[config.mk]
export PLATFORM = asap7
export DESIGN_NAME = quant_packer
export DESIGN_NICKNAME = d
export VERILOG_FILES = /design/src/rtl/quant_packer.sv
export SDC_FILE = /design/constraint.sdc
export NUM_CORES = 2
export LEC_CHECK = 0
export BUFFER_PORTS_ARGS = -buffer_cell BUFx4_ASAP7_75t_R
export CORE_AREA = 1 1 52.2 52.4
export CORNER = WC
export CTS_BUF_LIST = BUFx8_ASAP7_75t_R BUFx16f_ASAP7_75t_R
export DETAILED_ROUTE_END_ITERATION = 7
export DIE_AREA = 0 0 53.2 53.4
export HOLD_SLACK_MARGIN = 5.0
export SLEW_MARGIN = 10
export SYNTH_ARGS = -nofsm -noshare
export SYNTH_HDL_FRONTEND = slang
export SYNTH_SLANG_ARGS = --single-unit
[constraint.sdc]
# times in ps, capacitances in fF
create_clock -name i_clk -period 630 [get_ports i_clk]
set_input_delay 63 -clock i_clk [delete_from_list [all_inputs] [get_ports i_clk]]
set_output_delay 63 -clock i_clk [all_outputs]
set_load 5 [all_outputs]
[src/rtl/quant_packer.sv]
// quant_packer: packs INT8/INT4 quantized beats into 128-bit words,
// holds one word back to mark the matrix end, and queues words in a FIFO.
`ifndef DATA8_W
`define DATA8_W 8
`endif
`ifndef DATA4_W
`define DATA4_W 4
`endif
`ifndef VL
`define VL 16
`endif
`ifndef TRUNC_W
`define TRUNC_W 18
`endif
`ifndef INT8
`define INT8 2'd0
`endif
`ifndef INT4
`define INT4 2'd1
`endif
`ifndef INT4_VSQ
`define INT4_VSQ 2'd2
`endif

module quant_packer #(
   parameter int FIFO_D = 4,
   parameter int OUT_W  = `DATA8_W*`VL
) (
   input  logic                       i_clk,
   input  logic                       i_rst_n,
   input  logic [1:0]                 i_mode,
   input  logic                       i_we,
   input  logic [`DATA8_W*`VL-1:0]    i_data,
   input  logic                       i_vec_done,
   input  logic                       i_finish,
   input  logic [`TRUNC_W*`VL-1:0]    i_sf_vsq,
   input  logic [`TRUNC_W-1:0]        i_sf_int4,
   input  logic [`TRUNC_W-1:0]        i_sf_int8,
   output logic                       o_valid,
   input  logic                       i_ready,
   output logic [OUT_W-1:0]           o_data,
   output logic                       o_last,
   output logic                       o_sf_valid,
   output logic [`TRUNC_W*`VL-1:0]    o_sf_data,
   output logic                       o_overflow,
   output logic                       o_mode_err
);

   localparam int HW   = OUT_W / 2;
   localparam int AW   = $clog2(FIFO_D);
   localparam int SF_W = `TRUNC_W*`VL;
   localparam logic [AW:0] DEPTH = (AW+1)'(FIFO_D);

   logic             is_int4;
   logic             word_done;
   logic [OUT_W-1:0] word;
   logic             half_pending;
   logic [HW-1:0]    half_data;
   logic             stage_valid;
   logic [OUT_W-1:0] stage_data;
   logic             flush_valid;
   logic [OUT_W-1:0] flush_data;
   logic             push;
   logic             push_last;
   logic [OUT_W-1:0] push_data;
   logic             push_ok;
   logic             pop;
   logic             full;
   logic [AW-1:0]    wr_ptr;
   logic [AW-1:0]    rd_ptr;
   logic [AW:0]      count;
   logic [OUT_W-1:0] mem_data [FIFO_D];
   logic [FIFO_D-1:0] mem_last;

   assign is_int4   = (i_mode == `INT4) || (i_mode == `INT4_VSQ);
   assign word_done = i_we && (!is_int4 || half_pending);
   assign word      = is_int4 ? {i_data[HW-1:0], half_data}
                              : i_data[OUT_W-1:0];

   // The padded flush word gets its own slot so the staged word can go first.
   always_comb begin
      push      = 1'b0;
      push_last = 1'b0;
      push_data = stage_data;
      if (flush_valid) begin
         push      = 1'b1;
         push_last = 1'b1;
         push_data = flush_data;
      end else if (i_finish) begin
         if (stage_valid) begin
            push      = 1'b1;
            push_last = !half_pending;
         end else if (half_pending) begin
            push      = 1'b1;
            push_last = 1'b1;
            push_data = {{HW{1'b0}}, half_data};
         end
      end else if (word_done && stage_valid) begin
         push = 1'b1;
      end
   end

   always_ff @(posedge i_clk or negedge i_rst_n) begin
      if (!i_rst_n) begin
         half_pending <= 1'b0;
         half_data    <= '0;
         stage_valid  <= 1'b0;
         stage_data   <= '0;
         flush_valid  <= 1'b0;
         flush_data   <= '0;
         o_mode_err   <= 1'b0;
      end else begin
         flush_valid <= 1'b0;
         if (i_we) begin
            if (is_int4) begin
               half_pending <= !half_pending;
               if (!half_pending) half_data <= i_data[HW-1:0];
            end else if (half_pending) begin
               half_pending <= 1'b0;
               o_mode_err   <= 1'b1;
            end
         end
         if (word_done) begin
            stage_valid <= 1'b1;
            stage_data  <= word;
         end
         if (i_finish) begin
            half_pending <= 1'b0;
            stage_valid  <= 1'b0;
            flush_valid  <= stage_valid && half_pending;
            flush_data   <= {{HW{1'b0}}, half_data};
         end
      end
   end

   assign o_valid = (count != '0);
   assign full    = (count == DEPTH);
   assign pop     = o_valid && i_ready;
   assign push_ok = push && (!full || pop);
   assign o_data  = o_valid ? mem_data[rd_ptr] : '0;
   assign o_last  = o_valid && mem_last[rd_ptr];

   always_ff @(posedge i_clk or negedge i_rst_n) begin
      if (!i_rst_n) begin
         wr_ptr     <= '0;
         rd_ptr     <= '0;
         count      <= '0;
         o_overflow <= 1'b0;
      end else begin
         if (push_ok) wr_ptr <= wr_ptr + AW'(1);
         if (pop)     rd_ptr <= rd_ptr + AW'(1);
         case ({push_ok, pop})
            2'b10:   count <= count + (AW+1)'(1);
            2'b01:   count <= count - (AW+1)'(1);
            default: count <= count;
         endcase
         if (push && !push_ok) o_overflow <= 1'b1;
      end
   end

   always_ff @(posedge i_clk) begin
      if (push_ok) begin
         mem_data[wr_ptr] <= push_data;
         mem_last[wr_ptr] <= push_last;
      end
   end

   always_ff @(posedge i_clk or negedge i_rst_n) begin
      if (!i_rst_n) begin
         o_sf_valid <= 1'b0;
         o_sf_data  <= '0;
      end else begin
         o_sf_valid <= 1'b0;
         unique case (1'b1)
            (i_we && i_vec_done && i_mode == `INT4_VSQ): begin
               o_sf_valid <= 1'b1;
               o_sf_data  <= i_sf_vsq;
            end
            (i_finish && i_mode == `INT4): begin
               o_sf_valid <= 1'b1;
               o_sf_data  <= {{(SF_W-`TRUNC_W){1'b0}}, i_sf_int4};
            end
            (i_finish && i_mode == `INT8): begin
               o_sf_valid <= 1'b1;
               o_sf_data  <= {{(SF_W-`TRUNC_W){1'b0}}, i_sf_int8};
            end
            default: ;
         endcase
      end
   end

endmodule

# ---- Yosys cells after proc, flatten, opt, wreduce, memory -nomap -nowiden
# Memories as Yosys holds them, arrays and structs flattened.
# Cells that the tools add are included.
dict set report word_totals {
  register_bits 561
  ram_bits 512
  input_bits 460
  out_inout_bits 421
  wordCells 87
  n_memories 1
}
dict set report classes {
  addsub 4
  magnitude_cmp 3
  n_eq_ne 5
  muxes 30
  bitwise_logic 2
  reduce_logical 28
}
# memory depth word_bits rd rd_ports_with_merged_regs wr line
set mem_list {}
lappend mem_list {mem_data 4 128 1 0 1 72} ;# logic [OUT_W-1:0] mem_data [FIFO_D];
# cell n
set ops {}
lappend ops {{one-hot mux 288 bit (3 select lines)} 1}
lappend ops {{two-way mux 128 bit} 6}
lappend ops {{two-way mux 1 bit} 19}
lappend ops {{logical AND 1 bit} 12}
lappend ops {{< comparator 2 x 3 -> 1 bit, second input constant} 2}
lappend ops {{one-hot mux 3 bit (2 select lines)} 1}
lappend ops {{AND reduction 3 bit} 2}
lappend ops {{nonzero test 2 bit} 3}
lappend ops {{nonzero test 3 bit} 2}
lappend ops {{adder 2 x 1 -> 2 bit, second input constant} 2}
lappend ops {{bitwise mux 4 bit} 1}
lappend ops {{equality test 2 x 1 -> 1 bit, second input constant} 2}
lappend ops {{equality test 2 bit, second input constant} 2}
lappend ops {{zero test 1 bit} 4}
lappend ops {{adder 3 x 1 -> 3 bit, second input constant} 1}
lappend ops {{equality test 3 bit, second input constant} 1}
lappend ops {{logical OR 1 bit} 3}
lappend ops {{OR reduction 3 bit} 1}
lappend ops {{subtractor 3 x 1 -> 3 bit, second input constant} 1}
lappend ops {{binary-select mux 1 bit (select 2 bit)} 1}
lappend ops {{demux 1 bit (select 2 bit)} 1}
lappend ops {{greater-or-equal comparator 2 x 1 -> 1 bit, second input constant} 1}
lappend ops {{zero test 2 bit} 1}
lappend ops {{NOT 1 bit} 2}

# ---- Longest topological paths before layout
dict set report depth {
  depth_word 12
  ltp_mapped 9
  mapped_depth_nobuf 5
}

# ---- Worst setup path before layout
# Ideal clock, no wire load.
dict set report synth_path {
  path_kind {register -> register}
  from {reg count[0]}
  to {mem mem_data[1][120] (netlist name)}
  setup_time_ps 30.0
  arrival_ps 433.7
  required_time_ps 600.0
  slack_ps 166.3
  stages_incl_launch_ff 9
  n_path_buf 3
  synth_period_minus_slack_ps 463.7
  path_cell_list {DFFASRHQNx1 > INVx1 > OR4x1 > BUFx3 > AND3x1 > BUFx3 > BUFx2 > OA211x2 > AOI21x1}
}
dict set report synth_via {
  elab_chain_len 6
  word_cells_on_any_way 8
  classes_between {eq/ne: 1; mux: 2; reduce/logical: 5}
}
# element line
set synth_rtl {}
lappend synth_rtl {{start, declared} 71} ;# logic [AW:0] count;
lappend synth_rtl {{start signal, assigned} 153} ;# 2'b10: count <= count + (AW+1)'(1);
lappend synth_rtl {{start signal, assigned} 154} ;# 2'b01: count <= count - (AW+1)'(1);
lappend synth_rtl {{start signal, assigned} 155} ;# default: count <= count;
lappend synth_rtl {{equality test 3 bit or nonzero test 3 bit (tied branches)} {137, 136}}
lappend synth_rtl {{zero test 1 bit or logical AND 1 bit (tied branches)} {139, 138}}
lappend synth_rtl {{logical OR 1 bit *} 139} ;# assign push_ok = push && (!full || pop);
lappend synth_rtl {{logical AND 1 bit *} 139}
lappend synth_rtl {{two-way mux 1 bit *} 162} ;# if (push_ok) begin
lappend synth_rtl {{two-way mux 1 bit (implied by the code) *} 163} ;# mem_data[wr_ptr] <= push_data;
lappend synth_rtl {{end, declared} 72}
# Every way passes the cells marked *; elsewhere a longest branch is shown, timed or not.

# ---- Worst setup path after layout
dict set report layout_path {
  from {reg count[1]}
  to {out o_data[34]}
}
dict set report layout_via {
  elab_chain_len 2
}
# element line
set layout_rtl {}
lappend layout_rtl {{nonzero test 3 bit} 136} ;# assign o_valid = (count != '0);
lappend layout_rtl {{two-way mux 128 bit} 140} ;# assign o_data = o_valid ? mem_data[rd_ptr] : '0;
lappend layout_rtl {{end, declared} 41} ;# output logic [OUT_W-1:0] o_data,
# Every way passes these cells.

==> summary.md <==
| Metric | Value |
|---|---|
| Core Area | between 0.002 and 0.003 mm^2 |
| PD cells | 7340 mW/mm^2 |
| Chip Height | around 53 um |
| Synth Cell Area | 780 um^2 |
| Gr usage total | ~11% |
| # rows | between 150 and 200 |
| Lkg Pwr | approximately 11000 nW |
| Place WS | about 57 ps |
| Top FF cell, synth | DFFASRHQNx1 |
| Final setup violating endpoints | 0 |
| Crit Path Max Fanout | 52 |
| Clk_skew | between 10 and 15 ps |
| R2r startpoint | count[1]$_DFFE_PN0P_ |
| Ys async rst share | between 50% and 60% |
| Cell with the most instances after synthesis | INVx1 |
| Critical Path Source | count[1]$_DFFE_PN0P_ |
| Commonest cells in the netlist | 655 x INVx1, 576 x AOI21x1, 561 x OA211x2, 557 x DFFASRHQNx1, 555 x BUFx2 |
| Placed cells | between 7000 and 8000 |
| CP arrival | around 550 ps |
| Worst hold start | i_data[113] |
| Clock buffer depth | 3 |
| Adder-cell area share of the yosys netlist | 0% |
| Gate Count Post-Synth | ~5600 |
| Ys Warns | 1 |
| HP Class | input pin to flop |
| 1st-iter DRT viols | approximately 1500 |
| Simple-Gate Fraction of Synth Area | between 10 and 15% |
| Clock Latency Late Sink | between 100 and 150 ps |
| Routed WL | between 20000 and 30000 um |
| Synth area leaders | DFFASRHQNx1 27%, DFFHQNx1 19%, AOI21x1 8.6% |
| Detailed placement HPWL | between 15000 and 20000 um |
| First-pass GRT wire length | ~38000 um |
| TritonCTS Sinks | ~1100 |
| Post-synth top area cell | DFFASRHQNx1 |
| Mean post-synth cell area | ~0.14 um^2 |
| Pin count of the biggest net entering global routing | about 100 |
| XOR/XNOR Fraction of Synth Area | less than 1% |
| Critical path class | flop to output port |
| CTS tree | built |
| Tcrit/Tclk final | between 90% and 100% |
| Vias per std cell | just under 8 |
| Port Buffers | 880 |
| Ant diodes | 0 |
| DR pass1 iterations | 5 |
| Critical Path Start Type | flop |
| Share of cells above drive strength 1 | 41.8% |
| Routed length per instance | 3.34 um |
| Setup_tns | 0 ps |
| Inserted Clock Buffers | 66 |
| Cell Count, Final, Fillers Out | 8186 |
| Required @ worst endpoint | between 500 and 600 ps |
| Root Driver | BUFx16f |
| Combinational family with the most area after synthesis | compound AO/OA/AOI/OAI gates |
| Worst setup margin | 18.6 ps |
| Starting density of the core | approximately 30% |
| MaxCap Viol Count | 0 |
| I/O pin cnt | ~880 |
| Syn-to-layout area delta | 25.9% |
| Global route overflow | 0 |
| Fin. Hold Viols | 0 |
| Vias | between 60000 and 70000 |
| Min Tclk post-route | just over 600 ps |
| Seq/Total Area, Yosys | a little under half |
| Vias in the first global route | 55964 |
| Peak VDD IR | approximately 0.0040 V |
| Max_slew headroom | under 10% |
| Status | complete, no violations |
| Least-Margin Pin Slew | 294 ps |
| Synth top area share | a little over a quarter |
| Nets | about 8000 |
| Maximum clock frequency | 1640 MHz |
| Worst-path clk slew | 23 ps |
| Worst setup EP type | output port |
| Post-synthesis compound-gate area fraction | a little under a third |
| Die footprint | 0.00284 mm^2 |
| Power Total | between 7 and 8 mW |
| Fin. max-slew vios | 0 |
| Die Wd | around 53 um |
| Placer Congestion | about 0.63 |
| Remaining DRCs | 0 |
| Count of state elements after synthesis | 1073 |
| Netlist cell types | 34 |
| Antenna viol nets, final | 0 |
| Clock H-tree levels | 3 |
==> metal layers <==
metal	GRT usage, %	wire, um	vias to the layer above
M4	4.64	3740	567
M5	2.66	1030	8
M6	0	4	0
M2	23.6	8880	35864
M3	23.5	13700	5157
M7	0	0	-
M1	-	-	22427
==> final timing paths <==
check / cells after the start / slack, ps / endpoint
worst max-delay path: 5 / 19 / o_data[34]
worst min-delay path: 5 / 29 / stage_data[113]$_DFFE_PN0P_
worst max register to register: 8 / 30 / mem_data[0][11]$_DFFE_PP_
worst min register to register: 1 / 76 / mem_data[3][102]$_DFFE_PP_
max in group asynchronous: 4 / 461 / o_sf_data[67]$_DFFE_PN0P_
min in group asynchronous: 4 / 32 / o_sf_data[42]$_DFFE_PN0P_
==> power by group <==
part	total [mW]	switching, mW	leakage (nW)	internal, mW
logic	3.35	1.77	7570	1.57
clock network	1.24	0.599	556	0.635
registers	2.63	0.385	2920	2.24
total	7.22	2.76	11000	4.45
==> through the flow <==
stage                     hold WS (ps)  cell area [um^2]  utilization [%]
after global routing              13.7               983             37.5
after CTS                         5.02               980             37.4
after floorplan                   34.8               805                -
after detailed placement          73.4               885             33.7
final                             28.9               983             37.5
after global placement            73.9               885             33.7
==> worst max-delay path: stages, from the launching register on <==
cell         delay, ps
DFFASRHQNx1        101
INVx1               30
OR3x2               74
BUFx12              56
OA21x2              61
BUFx4               49
==> final cells by class <==
class | instances | area (um^2)
well taps | 572 | 16.7
multi-input cells | 3244 | 347
flip-flops and latches | 1073 | 362
fillers | 12143 | 1640
tie cells | 557 | 24.4
repair inverters | 1 | 0.0875
repair buffers | 1965 | 177
clock buffers | 74 | 23.2
inverters | 655 | 28.9
clock inverters | 45 | 3.86
==> cell families (layout without fill, tap and decap cells) <==
| group | Yosys count | in the layout |
|---|---|---|
| buf+inv | 1239 | 2740 |
| flops | 1073 | 1073 |
| simple gates | 1226 | 1226 |
| other cells | 1 | 557 |
| xor+xnor | 8 | 8 |
| compound gates | 2010 | 2010 |
==> cell usage in the layout (no fill, tap or decap), types with 3 or more instances in the layout <==
| master | n |
|---|---|
| NAND2x1 | 439 |
| DFFHQNx1 | 516 |
| BUFx10 | 4 |
| INVx2 | 6 |
| BUFx12f | 4 |
| AND3x1 | 362 |
| NOR2x1 | 68 |
| INVx4 | 7 |
| BUFx3 | 31 |
| AND4x1 | 67 |
| BUFx2 | 964 |
| BUFx6f | 50 |
| INVx8 | 3 |
| AO21x1 | 326 |
| OR3x1 | 6 |
| OA21x2 | 265 |
| OR4x1 | 131 |
| AND2x2 | 82 |
| TIEHIx1 | 557 |
| OA211x2 | 561 |
| BUFx5 | 22 |
| BUFx8 | 7 |
| AO221x1 | 3 |
| DFFASRHQNx1 | 557 |
| OA31x2 | 129 |
| AOI21x1 | 576 |
| BUFx16f | 76 |
| OR2x2 | 66 |
| INVx1 | 670 |
| OAI21x1 | 131 |
| XNOR2x2 | 4 |
| INVx3 | 9 |
| OAI22x1 | 15 |
| BUFx4 | 878 |
==> flip-flops by register name, summed over array words and instances (netlist names) <==
signal	count
count	3
flush_data	64
flush_valid	1
half_data	64
half_pending	1
mem_data	512
mem_last	4
o_mode_err	1
o_overflow	1
o_sf_data	288
o_sf_valid	1
rd_ptr	2
stage_data	128
stage_valid	1
wr_ptr	2
==> repair_timing <==
item | 4_1_cts | 5_1_grt
pin swaps | 0 | 15
endpoints found under the hold margin | 520 | 0
endpoints found under the setup margin | 129 | 109
setup buffers | 3 | 7
gates cloned | 1 | 1
hold buffers | 910 | 0
Power figures use the tool's default switching activity.
